File: src/rtl/x_input_conditioner.sv
// x_input_conditioner: synchronizes and debounces a bouncing raw level and
// produces a clean registered level plus one-cycle edge pulses.
//
// Ports:
//   c       input   clock, all state changes on the rising edge
//   reset   input   asynchronous active-low reset
//   raw_in  input   asynchronous raw level (switch / external line)
//   x       output  registered clean level
//   x_rise  output  registered one-cycle pulse when x goes 0->1
//   x_fall  output  registered one-cycle pulse when x goes 1->0
//   busy    output  registered, high while a level change is being qualified
module x_input_conditioner #(
   parameter int unsigned STABLE_CYCLES = 8,
   parameter int unsigned CNT_W         = 4
) (
   input  logic c,
   input  logic reset,
   input  logic raw_in,
   output logic x,
   output logic x_rise,
   output logic x_fall,
   output logic busy
);

   localparam logic [1:0] LOW      = 2'd0;
   localparam logic [1:0] CHK_HIGH = 2'd1;
   localparam logic [1:0] HIGH     = 2'd2;
   localparam logic [1:0] CHK_LOW  = 2'd3;

   localparam logic [CNT_W-1:0] CNT_LAST = CNT_W'(STABLE_CYCLES - 1);

   logic             sync1;
   logic             s;
   logic [1:0]       state;
   logic [1:0]       state_nxt;
   logic [CNT_W-1:0] cnt;
   logic [CNT_W-1:0] cnt_nxt;
   logic             x_nxt;
   logic             x_rise_nxt;
   logic             x_fall_nxt;
   logic             busy_nxt;

   // Two-flop synchronizer; the only reader of raw_in.
   always_ff @(posedge c or negedge reset) begin
      if (!reset) begin
         sync1 <= 1'b0;
         s     <= 1'b0;
      end else begin
         sync1 <= raw_in;
         s     <= sync1;
      end
   end

   // State, counter and registered outputs.
   always_ff @(posedge c or negedge reset) begin
      if (!reset) begin
         state  <= LOW;
         cnt    <= '0;
         x      <= 1'b0;
         x_rise <= 1'b0;
         x_fall <= 1'b0;
         busy   <= 1'b0;
      end else begin
         state  <= state_nxt;
         cnt    <= cnt_nxt;
         x      <= x_nxt;
         x_rise <= x_rise_nxt;
         x_fall <= x_fall_nxt;
         busy   <= busy_nxt;
      end
   end

   // Next-state / counter logic; outputs are decoded from the next state so
   // they change on the same edge as the state itself.
   always_comb begin
      state_nxt  = state;
      cnt_nxt    = cnt;
      x_rise_nxt = 1'b0;
      x_fall_nxt = 1'b0;

      case (state)
         LOW: begin
            if (s) begin
               state_nxt = CHK_HIGH;
               cnt_nxt   = CNT_W'(1);
            end else begin
               cnt_nxt   = '0;
            end
         end
         CHK_HIGH: begin
            if (!s) begin
               state_nxt = LOW;
               cnt_nxt   = '0;
            end else if (cnt == CNT_LAST) begin
               state_nxt  = HIGH;
               cnt_nxt    = '0;
               x_rise_nxt = 1'b1;
            end else begin
               cnt_nxt = cnt + CNT_W'(1);
            end
         end
         HIGH: begin
            if (!s) begin
               state_nxt = CHK_LOW;
               cnt_nxt   = CNT_W'(1);
            end else begin
               cnt_nxt   = '0;
            end
         end
         CHK_LOW: begin
            if (s) begin
               state_nxt = HIGH;
               cnt_nxt   = '0;
            end else if (cnt == CNT_LAST) begin
               state_nxt  = LOW;
               cnt_nxt    = '0;
               x_fall_nxt = 1'b1;
            end else begin
               cnt_nxt = cnt + CNT_W'(1);
            end
         end
         default: begin
            state_nxt = LOW;
            cnt_nxt   = '0;
         end
      endcase

      x_nxt    = (state_nxt == HIGH)     || (state_nxt == CHK_LOW);
      busy_nxt = (state_nxt == CHK_HIGH) || (state_nxt == CHK_LOW);
   end

endmodule

File: config.mk
export PLATFORM = asap7
export DESIGN_NAME = x_input_conditioner
export DESIGN_NICKNAME = d
export VERILOG_FILES = /design/src/rtl/x_input_conditioner.sv
export SDC_FILE = /design/constraint.sdc
export NUM_CORES = 1
export LEC_CHECK = 0
export ABC_AREA = 1
export BUFFER_PORTS_ARGS = -buffer_cell BUFx2_ASAP7_75t_R
export CORE_MARGIN = 1.5
export CORE_UTILIZATION = 30
export CORNER = TC
export CTS_CLUSTER_DIAMETER = 10
export DETAILED_ROUTE_END_ITERATION = 7
export PLACE_DENSITY = 0.47
export SYNTH_ARGS = -nofsm -noshare
export SYNTH_HDL_FRONTEND = slang
export SYNTH_SLANG_ARGS = --single-unit
File: constraint.sdc
# times in ps, capacitances in fF
create_clock -name c -period 220 [get_ports c]
set_input_delay 22 -clock c [delete_from_list [all_inputs] [get_ports c]]
set_output_delay 22 -clock c [all_outputs]
set_load 0.5 [all_outputs]
==> impl.org, run 1 <==
** STA
- The count of pins over their slew limit came to 0.
- Final hold vios :: 0
- After routing, the total negative slack on setup checks comes to 0 ps.
- Setup repair after global routing left no endpoint under its margin.
- Timing would allow up to 5490 MHz.
- After layout, the minimum clock period comes to 182 ps.
- In this run the tightest slew margin relative to its limit is 83.3%.
- At the pin with the least slew margin, the transition time is 53.5 ps.
- Between clock sinks in the finished design, the worst skew comes to 2.61 ps.
- Of the available clock period, the critical path in the final layout requires 82.8%.
- Final number of setup-violating endpoints :: 0
- Post-route worst setup slack :: 37.8 ps

** Setup path
- The slowest stage of the critical path belongs to the cell DFFASRHQNx1_ASAP7_75t_R.
- The worst setup path is captured at a primary output.
- Along the worst path, the maximum fanout reaches 3.
- CP delay by family, top :: flip-flops
- Data on the critical path is required at its endpoint by 198 ps.
- STA classifies the critical path startpoint as a flop.
- Worst path max stage delay :: 74 ps
- CP cell instances :: INVx2, BUFx2
- Data arrival time at the worst-slack endpoint :: 160 ps
- Crit path kind :: reg -> out
- Together, buffers and inverters on the worst path number 2.

** Synthesis
- The share of the Yosys chip area taken by registers is 55.7%.
- The mapped netlist covers 6.81 um^2.
- Synth Warn # :: 1
- Synth cell count leaders :: 10 x DFFASRHQNx1_ASAP7_75t_R, 5 x INVx1_ASAP7_75t_R, 3 x NAND2x2_ASAP7_75t_R, 3 x NOR2x1_ASAP7_75t_R, 3 x NOR3x1_ASAP7_75t_R
- Ys flop type :: DFFASRHQNx1_ASAP7_75t_R
- After synthesis, the largest area contributor takes up 55.7% of total cell area.
- Ys async rst share :: 100%
- Each instance of the synthesized netlist takes up on average 0.179 um^2.
- Count of different cell masters after synthesis :: 16
- Synthesis produced 38 cells.
- The synthesized design contains 10 register bits.
- DFFASRHQNx1_ASAP7_75t_R takes more of the synthesized area than any other cell.
- Cell with the most instances after synthesis :: DFFASRHQNx1_ASAP7_75t_R
- Yosys attributes the largest share of cell area to DFFASRHQNx1_ASAP7_75t_R 56%, NOR3x1_ASAP7_75t_R 7.1%, NAND2x2_ASAP7_75t_R 6.4%.

** Place
- After legalization and detailed placement, the total HPWL measured 71.1 um.
- At the placement stage, the worst setup path has a slack of 43.3 ps.
- During placement, the flow inserted port buffers numbering 6.
- GP Congestion :: 0.477
- Total cell area at the placement stage :: 8.63 um^2

** Layout
- Fillcell total :: 110
- The number of antenna diodes in the final layout is 0.
- From synthesis to final layout, the design area changed by 36.8%.
- The post-route netlist has 44.3% of its cells at a drive strength greater than 1.
- After the last flow step, the layout net total stands at 65.
- Fin area :: 9.32 um^2

** Job
- Max-capacitance violation count :: 0

** Clock tree
- The tree built by TritonCTS fans out to 10 sinks.
- CTS placed an instance of BUFx2_ASAP7_75t_R at the clock tree root.
- TritonCTS built the clock tree.
- Clock tree synthesis inserted a total of 3 buffers.
- Bufs on Longest Clock Path :: 2
- Buffer count from post-CTS setup fixing :: 0
- Clock-pin slew was measured on the worst setup and hold paths at 19 ps.
- Clock H-tree levels :: 1
- At the later pin of the worst-skew pair, clock insertion delay measures 40 ps.

** Pwr
- In this run the power density over the cells is 10300 nW/um^2.
- VDD sags by at most 3.25 mV.
- For this design the static power due to leakage is 5.40 nW.

** Route
- The detailed router finished its first iteration with 9 violations.
- Mean routed wirelength per cell :: 0.916 um
- DRC viols :: 0
- Number of detailed-routing iterations run before antenna repair :: 2
- Total M3 wirelength after detailed routing :: 36 um
- Routed wl M4 :: 10 um
- Once detail routing completed, the nets flagged for antenna violations numbered 0.
- Total wire length :: 87 um
- M2 WL :: 36 um
- In the routed layout, each cell is associated on average with a via count of 3.74.
- Summing over every cut layer, the via total after detailed routing is 355.

** Floorplanning
- The floorplan step set the die width to 7.76 um.
- I/O Pins :: 7
- Row generation in the floorplan step produced 17 rows.
- Once the floorplan was initialized, standard cells occupied 31.2% of the core.
- Overall die height :: 7.76 um
- The die covers 60.3 um^2.
- The floorplan step defined a core boundary enclosing 21.8 um^2.

** Global route
- Overall routing resource usage :: 2.13%
- The first global-routing pass estimated 148 um of wire.
- Entering global routing, the biggest net connects 11 pins.
- Via count of the first global-routing pass :: 344
- For this run the aggregate overflow at the end of global routing stands at 0.

** Outcome
- Status :: finished clean

** Worst hold path
- Class of the most critical hold timing path :: in -> async
==> where the power goes <==
part           switching (mW)  internal, mW  total, mW
sequential            0.00160        0.0363     0.0379
combinational         0.00651       0.00430     0.0108
clock                  0.0180        0.0290     0.0470
==> registers in the layout (all words and copies together) (netlist names) <==
| register | flops |
|---|---|
| cnt | 4 |
| state | 2 |
| s | 1 |
| sync1 | 1 |
| x_fall | 1 |
| x_rise | 1 |
==> path summary, 6_finish.rpt <==
check	start	end	slack (ps)	depth (start not counted)
worst max-delay path	state[1]	x	38	2
worst min-delay path	reset	state[1]	9	3
worst max register to register	cnt[0]	state[1]	47	4
worst min register to register	sync1	s	47	1
max in group asynchronous	reset	cnt[3]	194	3
min in group c	raw_in	sync1	15	3
==> repair_timing <==
item | 4_1_cts | 5_1_grt
hold buffers | 4 | 0
endpoints found under the hold margin | 11 | 0
gates resized for setup | 0 | 0
==> layout by cell type (no fill, tap or decap) <==
cell type / instances
NAND2x2_ASAP7_75t_R: 3
NOR2x1_ASAP7_75t_R: 3
OA21x2_ASAP7_75t_R: 2
AND2x2_ASAP7_75t_R: 1
BUFx2_ASAP7_75t_R: 13
XOR2x2_ASAP7_75t_R: 2
OAI21x1_ASAP7_75t_R: 1
INVx2_ASAP7_75t_R: 1
NAND3x2_ASAP7_75t_R: 1
NOR3x1_ASAP7_75t_R: 3
NAND2x1_ASAP7_75t_R: 1
DFFASRHQNx1_ASAP7_75t_R: 10
INVx4_ASAP7_75t_R: 2
INVx1_ASAP7_75t_R: 5
TIEHIx1_ASAP7_75t_R: 10
BUFx8_ASAP7_75t_R: 1
AND3x1_ASAP7_75t_R: 1
NOR2x2_ASAP7_75t_R: 1
==> per-layer routing <==
metal,track usage [%],share of wire (%),vias up
M1,-,-,147
M6,0,0,0
M5,0.988,3.4,0
M4,2.22,11,5
M3,3.27,41,14
M2,4.25,41,189
M7,0,0,-
==> worst reg2reg max path, stage delays in order (launching register included) <==
cell and delay, ps:
DFFASRHQNx1_ASAP7_75t_R 72, NOR2x1_ASAP7_75t_R 32, NAND2x1_ASAP7_75t_R 23, OAI21x1_ASAP7_75t_R 16, NAND2x2_ASAP7_75t_R 15
==> stage by stage <==
step	power, mW	util, %	instances	hold WS, ps
2_1_floorplan	0.0461	-	47	0.837
3_3_place_gp	0.0486	39.6	87	25.1
3_5_place_dp	0.0486	39.6	87	25.1
4_1_cts	0.0969	42.7	95	8.77
5_1_grt	0.0990	42.7	95	9.35
6_report	0.0957	42.7	95	9.05
==> kinds of logic after synthesis <==
family / count (synthesis) / synth area share [%]
buf+inv: 8 / 6.64
other cells: 1 / 0.642
compound gates: 3 / 4.71
flops: 10 / 55.7
xor+xnor: 2 / 4.71
simple gates: 14 / 27.6
==> cell type report <==
cell class / instances / area [um^2] / share of cell area (%)
inverter: 8 / 0.452 / 4.85
multi-input combinational: 19 / 2.52 / 27.1
timing repair buffer: 10 / 0.729 / 7.82
tie: 10 / 0.437 / 4.69
clock buffer: 4 / 0.394 / 4.23
sequential: 10 / 3.79 / 40.7
tap: 34 / 0.991 / 10.6
Note: power is estimated with default switching activity, not from simulation.
==> inputs of run 2 (changes only) <==
--- a/config.mk
+++ b/config.mk
@@ -5,7 +5,7 @@
 export SDC_FILE = /design/constraint.sdc
 export NUM_CORES = 1
 export LEC_CHECK = 0
-export ABC_AREA = 1
+export ABC_AREA = 0
 export BUFFER_PORTS_ARGS = -buffer_cell BUFx2_ASAP7_75t_R
 export CORE_MARGIN = 1.5
 export CORE_UTILIZATION = 30
==> constraint.sdc (replaced) <==
# times in ps, capacitances in fF
create_clock -name c -period 180 [get_ports c]
set_input_delay 18 -clock c [delete_from_list [all_inputs] [get_ports c]]
set_output_delay 18 -clock c [all_outputs]
set_load 0.5 [all_outputs]
==> run 2 against run 1 <==
  * Flip-flop and latch count did not move
  * Via count rose by 16%
  * Sequential power rose by 21%
  * Combinational power rose by 36%
  * Total power rose by 2.9%
  * Clock power fell by 19%
  * Design area fell by 4.5%
  * Die area fell by 8.8%
  * Critical path type is now reg -> reg
  * Synthesized cell count fell by 11%
  * Critical endpoint is now x_rise
  * Setup slack got worse by 33 ps
  * Hold slack got worse by 3.3 ps
==> impl.org, run 2 <==
** Setup path
- Kind of end point of the critical path :: flop
- Largest fanout on the critical path :: 4 (+1)
- CP max-delay cell :: DFFASRHQNx1_ASAP7_75t_R
- Data arrival time at the worst-slack endpoint :: 197 ps (+36 ps)
- Crit path kind :: reg -> reg
- Worst path max stage delay :: 63 ps (-12 ps)
- The worst reg2reg path depth came to 3 (-1).
- The signal on the critical path passes through OR3x2, NOR3x1, AND3x1.
- STA classifies the critical path startpoint as a flop.
- Required time of the critical path :: 201 ps (+3 ps)

** STA
- Setup repair after global routing left no endpoint under its margin.
- Final hold vios :: 0 (unchanged)
- Static timing analysis puts the maximum clock frequency at 5700 MHz.
- Final period util :: 97.4%
- Relative slew slack :: 86.1% (+2.9 points)
- Subtracting the final worst setup slack from the clock period gives 175 ps.
- Skew final :: 2.24 ps (-0.368 ps)
- Number of max-slew violations in the final report :: 0 (unchanged)
- The number of setup violations in the final report is 0 (unchanged).
- The slew at the pin with the worst max-slew slack was 44.3 ps (-9.16 ps).

** Clock tree
- The clock buffer count from CTS was 3 (unchanged).
- The maximum buffer depth of the clock tree is 2 (unchanged).
- The root buffer cell chosen for the clock tree is BUFx2_ASAP7_75t_R.
- Clock tree sinks :: 10 (unchanged)
- Clk pin slew, worst setup/hold paths :: 18 ps (about the same)
- Clock H-tree levels :: 1 (unchanged)
- TritonCTS clock tree :: built
- The later-pin clock latency in the skew report is 39 ps (about the same).

** Global route
- The first-pass GRT wire length was 174 um (+18%).
- The residual overflow from global routing came to 0 (unchanged).
- Overall routing resource usage :: 2.54% (+0.41 points)
- Via count of the first global-routing pass :: 416 (+21%)
- Pin count of the biggest net entering global routing :: 11 (unchanged)

** Synthesis
- The area share of the largest cell type after synthesis is 64.8% (+9.2 points).
- The number of flip-flops and latches in the synthesized netlist is 10 (unchanged).
- Portion of the post-synthesis area used by sequential elements :: 64.8% (+9.2 points)
- Ys async rst share :: 100% (unchanged)
- The number of different library cells in the post-synthesis netlist was 12 (-4).
- Mean cell area of the mapped netlist :: 0.172 um^2 (-4.0%)
- By count the netlist is led by 10 x DFFASRHQNx1_ASAP7_75t_R, 7 x INVx1_ASAP7_75t_R, 5 x AND3x1_ASAP7_75t_R.
- DFFASRHQNx1_ASAP7_75t_R takes more of the synthesized area than any other cell.
- The gate count after technology mapping came to 34 (-11%).
- Dominant cells by area after synthesis :: DFFASRHQNx1_ASAP7_75t_R 65%, AND3x1_ASAP7_75t_R 7.5%, XOR2x2_ASAP7_75t_R 5.5%
- Post-synthesis instance area :: 5.85 um^2 (-14%)
- Cell with the most instances after synthesis :: DFFASRHQNx1_ASAP7_75t_R
- Ys flop type :: DFFASRHQNx1_ASAP7_75t_R
- Synth Warn # :: 1 (unchanged)

** Layout
- The final cell count without fillers was 95 (unchanged).
- Largest registers ranked by flip-flop count :: cnt (4), state (2)
- The antenna diode count was 0 (unchanged).
- The fraction of layout instances using a drive strength above 1 was 46.2% (+1.9 points).
- Counting flops per register, the top entry is cnt.
- The library cell used most frequently in the layout, excluding fill and tap cells, is BUFx2_ASAP7_75t_R.
- The net count of the finished layout was 70 (+7.7%).
- Most used cells in the layout excluding fill and tap cells :: 12 x BUFx2_ASAP7_75t_R, 10 x DFFASRHQNx1_ASAP7_75t_R, 10 x TIEHIx1_ASAP7_75t_R, 10 x BUFx3_ASAP7_75t_R, 6 x INVx1_ASAP7_75t_R
- The number of flip-flops in the largest register was 4 (unchanged).
- Final Core Density :: 50.2% (+7.5 points)
- The final cell area excluding filler cells came to 8.89 um^2 (-4.5%).
- Area added between synthesis and finish :: 52.1%

** Floorplanning
- Rows :: 15 (-2)
- The I/O pin total is 7 (unchanged).
- Die area :: 55.0 um^2 (-8.8%)
- Initial Utilization :: 33.0% (+1.8 points)
- Placeable core area :: 17.7 um^2 (-19%)
- The die boundary height came to 7.41 um (-4.5%).
- Floorplan die width :: 7.41 um (-4.5%)

** Pwr
- Power per cell area :: 11100 nW/um^2 (+7.8%)
- Maximum vdd drop :: 2.98 mV (-8.2%)
- The leakage power of the design came to 6.20 nW (+15%).
- The total power draw is 98.5 uW (+2.9%).

** Place
- The instance count after placement with tap cells included was 84 (-3.4%).
- The final RePlAce weighted congestion was 0.503 (+5.5%).
- Total cell area at the placement stage :: 7.99 um^2 (-7.4%)
- The final HPWL from detailed placement was 79.4 um (+12%).
- The count of port buffers added during placement is 6 (unchanged).

** Worst hold path
- In this run the worst hold path is classified as in -> async.

** Route
- The total number of vias is 412 (+16%).
- The count of TritonRoute iterations in the first routing pass was 2 (unchanged).
- The count of antenna-violating nets left after detailed routing came to 0 (unchanged).
- The final routed DRC violation total was 0 (unchanged).
- Total wire length :: 105 um (+21%)
- First DRT Iteration DRCs :: 21 (+12)
- Mean routed wirelength per cell :: 1.11 um (+21%)
- Via density per instance :: 4.34 (+16%)

** Outcome
- The run finished with clean final reports.

** Job
- The reported max-cap violation count came to 0 (unchanged).
-- run 2: changes by cell type in the layout (fill, tap and decap cells not counted), sizes merged --
cell	change
AND2	+1
NAND3	-1
NOR3	-2
AND3	+4
NAND2	-4
NOR2	-4
OR4	+1
BUF	+8
OR3	+2
INV	-1
-- run 2: cell families (layout without fill, tap and decap cells) --
group / Yosys count / in the layout / share of synthesized area (%)
AND/OR/NAND/NOR: 11 / 11 / 18.2
XOR/XNOR: 2 / 2 / 5.49
buffers and inverters: 7 / 29 / 5.24
flip-flops: 10 / 10 / 64.8
AO/OA/AOI/OAI: 3 / 3 / 5.49
other: 1 / 10 / 0.748
-- run 2: final cells by class --
type,instances,area (um^2)
Fill cell,98,8.82
Sequential cell,10,3.79
Multi-Input combinational cell,16,1.71
Timing Repair Buffer,19,1.53
Tap cell,30,0.875
Tie cell,10,0.437
Inverter,7,0.335
Clock buffer,3,0.219
-- run 2: path summary, 6_finish.rpt --
kind                       slack (ps)  startpoint        to
max in group asynchronous         158       reset    x_fall
min                                 6       reset  state[0]
min reg2reg                        50       sync1         s
max reg2reg                         5      cnt[2]    x_rise
min in group c                     13      raw_in     sync1
max                                 5      cnt[2]    x_rise
-- run 2: power by group --
part	internal, mW	leakage, nW	switching (mW)
sequential	0.0446	1.57	0.00123
combinational	0.00764	4.43	0.00707
clock	0.0172	0.205	0.0208
-- run 2: repair_timing --
item,in CTS,in global routing
resized for setup,1,2
pin swaps,0,2
hold endpoints to repair,11,0
hold buffers,4,0
setup buffers,0,4
endpoints found under the setup margin,1,5
-- run 2: routing by layer --
metal | global-route usage (%) | wire length [um] | up-vias
M7 | 0 | 0 | -
M6 | 0 | 0 | 0
M5 | 1.56 | 3 | 0
M4 | 1.75 | 11 | 8
M3 | 4.79 | 52 | 17
M2 | 4.46 | 39 | 228
M1 | - | - | 159
-- run 2: per-stage QoR --
step | worst slack [ps] | setup TNS (ps) | hold slack (ps)
after floorplan | -2.31 | -4.63 | -3.16
after global placement | 6.77 | 0 | 20.2
after detailed placement | 1.65 | 0 | 21.0
after CTS | 1.17 | 0 | 6.37
after global routing | 0.0560 | 0 | 4.30
final | 4.65 | 0 | 5.72
-- run 2: worst max-delay path: cells and delay by family, from the launching register on --
| family | cells | cell delay [ps] |
|---|---|---|
| simple gates | 3 | 94 |
| flops | 1 | 63 |
==> inputs of run 3 (changes only) <==
--- a/config.mk
+++ b/config.mk
@@ -6,7 +6,7 @@
 export NUM_CORES = 1
 export LEC_CHECK = 0
 export ABC_AREA = 0
-export BUFFER_PORTS_ARGS = -buffer_cell BUFx2_ASAP7_75t_R
+export BUFFER_PORTS_ARGS = -buffer_cell BUFx3_ASAP7_75t_R
 export CORE_MARGIN = 1.5
 export CORE_UTILIZATION = 30
 export CORNER = TC
==> run 3 against run 2 <==
  * Die area is the same
  * Total power fell by 0.19%
  * Critical path type unchanged
  * Clock skew decreased by 0.11 ps
  * Combinational power increased by 4%
  * Flip-flop and latch count stayed put
  * Non-clock buffer count decreased by 1
  * Global-route usage decreased by 0.11 points
  * Critical path depth did not move
  * Count of clock-buffer cells in the layout did not move
==> impl.org, run 3 (synthesis gave the netlist of run 2 again) <==
** Outcome
- The run finished with clean final reports.

** Pwr
- Maximum vdd drop :: 2.73 mV (-8.3%)
- The total power density per cell area was 11100 nW/um^2 (about the same).
- Reported leakage power :: 6.13 nW (-1.1%)
- Share of power burned in combinational logic :: 15.6% (+0.7 points)
- The internal power of the cells is 70.1 uW (+1.0%).
- The net switching fraction of the power came to 28.7% (-0.84 points).
- Sw Pwr :: 28.2 uW (-3.0%)
- Relative contribution of sequential cells to total power :: 46.7% (+0.2 points)
- Clock share of power :: 37.7% (-0.8 points)
- Overall Power :: 98.3 uW (-0.19%)

** Global route
- The via count of the first global-routing pass came to 405 (-2.6%).
- The residual overflow from global routing is 0 (unchanged).
- The first-pass GRT wire length came to 165 um (-5.2%).
- Overall routing resource usage :: 2.43% (-0.11 points)
- Pin count of the biggest net entering global routing :: 11 (unchanged)

** STA
- The fmax came to 5700 MHz (about the same).
- The setup clock skew after layout was 2.13 ps (-0.109 ps).
- Setup repair after global routing missed its margin :: true
- The number of setup violations in the final report came to 0 (unchanged).
- Final period util :: 97.4% (about the same)
- The slew at the pin with the worst max-slew slack is 44.6 ps (+0.292 ps).
- Fin Setup TNS :: 0 ps (unchanged)
- The worst max-slew margin expressed relative to the limit came to 86.1% (-0.091 points).
- The count of pins over their slew limit was 0 (unchanged).
- Final hold vios :: 0 (unchanged)
- Clock period minus final worst setup slack :: 175 ps (-0.00872 ps)

** Layout
- The library cells used most frequently in the layout, excluding fill and tap cells, are 14 x BUFx3_ASAP7_75t_R, 10 x DFFASRHQNx1_ASAP7_75t_R, 10 x TIEHIx1_ASAP7_75t_R.
- Commonest non-fill, non-tap cell in the layout :: BUFx3_ASAP7_75t_R
- cnt holds more flip-flops than any other register.
- Relative to the synthesized area, the layout overhead comes to 51.9%.
- The net count of the finished layout is 69 (-1.4%).
- Fraction of final layout cells sized beyond drive strength 1 :: 45.3% (-0.84 points)
- Largest registers ranked by flip-flop count :: cnt (4), state (2)
- The final standard cell utilization of the core was 50.1% (-0.082 points).
- The number of flip-flops in the largest register is 4 (unchanged).
- The antenna diode count was 0 (unchanged).

** Floorplanning
- Overall die height :: 7.41 um (unchanged)
- I/O Pins :: 7 (unchanged)
- Placeable core area :: 17.7 um^2 (unchanged)
- Floorplan die width :: 7.41 um (unchanged)
- The number of placement rows was 15 (unchanged).
- Die area :: 55.0 um^2 (unchanged)
- Initial Utilization :: 33.0% (unchanged)

** Setup path
- The critical path is of the reg -> reg type.
- The largest fanout on the critical path is 5 (+1).
- Worst path depth :: 3 (unchanged)
- The largest stage delay on the critical path is 63 ps (about the same).
- The data required time of the critical path was 201 ps (about the same).
- WP buf/inv :: 0 (unchanged)
- Kind of end point of the critical path :: flop
- CP delay by family, top :: simple AND/OR/NAND/NOR gates
- Data arrival time at the worst-slack endpoint :: 196 ps (about the same)
- The worst reg2reg path depth came to 3 (unchanged).
- CP cell instances :: OR3x2, NOR3x1, AND3x1
- The slowest stage of the critical path is the DFFASRHQNx1_ASAP7_75t_R cell.
- The worst setup path is launched from a flop.

** Route
- M2 WL :: 34 um (-13%)
- First DRT Iteration DRCs :: 1 (-95%)
- The M4 wire length is 11 um (unchanged).
- Signal routing reaches up to M5.
- Via density per instance :: 4.20 (-3.1%)
- Remaining antenna violation count :: 0 (unchanged)
- The routed length on M3 is 45 um (-13%).
- DRC viols :: 0 (unchanged)
- The count of TritonRoute iterations in the first routing pass was 2 (unchanged).
- Via total after detailed routing :: 395 (-4.1%)
- The average wire length per cell after detail routing is 1.00 um (-9.5%).
- The wire length after detailed routing was 94 um (-10%).

** Clock tree
- Number of buffers inserted during clock tree synthesis :: 3 (unchanged)
- The number of sinks on the clock net was 10 (unchanged).
- Clock H-tree levels :: 1 (unchanged)
- The later-pin clock latency in the skew report was 38 ps (about the same).
- The tree is rooted in a BUFx2_ASAP7_75t_R.
- Bufs on Longest Clock Path :: 2 (unchanged)
- The clock-pin slew reported for the worst setup and hold paths after clock tree synthesis is 17 ps (about the same).
- TritonCTS clock tree :: built

** Worst hold path
- The path class of the tightest hold or removal check is in -> async.

** Place
- The final RePlAce weighted congestion was 0.501 (-0.50%).
- IO buf count :: 6 (unchanged)
- Total half-perimeter wirelength after legalization and detailed placement :: 73.4 um (-7.6%)

** Job
- Max-capacitance violation count :: 0 (unchanged)
run 3: changes by cell type in the layout (fill, tap and decap cells not counted):
cell and change:
BUFx2_ASAP7_75t_R -5, BUFx3_ASAP7_75t_R +4
run 3: path summary, 6_finish.rpt:
check / from / to / slack (ps)
min in group c: raw_in / sync1 / 12
setup / recovery: cnt[1] / x_rise / 5
setup reg to reg: cnt[1] / x_rise / 5
hold / removal: reset / cnt[0] / 5
max in group asynchronous: reset / x_fall / 158
hold reg to reg: sync1 / s / 49
run 3: area by class of cell:
| type | instances | area [um^2] |
|---|---|---|
| fill | 90 | 8.84 |
| sequential | 10 | 3.79 |
| multi-input combinational | 16 | 1.71 |
| timing repair buffer | 18 | 1.52 |
| tap | 30 | 0.875 |
| tie | 10 | 0.437 |
| inverter | 7 | 0.335 |
| clock buffer | 3 | 0.219 |
run 3: power by group through the flow:
stage | clock network, mW | registers (mW) | logic, mW
final | 0.0371 | 0.0459 | 0.0153
after global routing | 0.0403 | 0.0459 | 0.0162
after CTS | 0.0380 | 0.0459 | 0.0141
after detailed placement | 0 | 0.0470 | 0.0126
after global placement | 0 | 0.0469 | 0.0125
after floorplan | 0 | 0.0477 | 0.00633
run 3: worst min-delay path: stages:
cell and delay, ps:
BUFx2_ASAP7_75t_R 13, BUFx3_ASAP7_75t_R 14, BUFx2_ASAP7_75t_R 30
run 3: metal layers:
metal / up-vias / GRT usage [%]
M1: 157 / -
M2: 218 / 4.27
M3: 16 / 4.35
M4: 4 / 2.04
M5: 0 / 1.41
M6: 0 / 0
M7: - / 0
run 3: timing repair:
item	CTS	global route
cloned	0	0
resized for setup	1	1
hold buffers	4	0
pin swaps	0	2
hold endpoints to repair	11	0
setup buffers	0	3
setup endpoints to repair	1	5
run 3: through the flow:
| step | setup WS [ps] | instance area (um^2) | hold WS (ps) | std cells |
|---|---|---|---|---|
| finish | 4.66 | 8.88 | 5.50 | 94 |
| global route | -0.638 | 8.88 | 5.81 | 94 |
| CTS | 2.53 | 8.60 | 5.59 | 91 |
| detailed placement | 3.48 | 8.08 | 16.3 | 84 |
| global placement | 6.00 | 8.08 | 15.6 | 84 |
| floorplan | -2.31 | 6.24 | -3.16 | 43 |
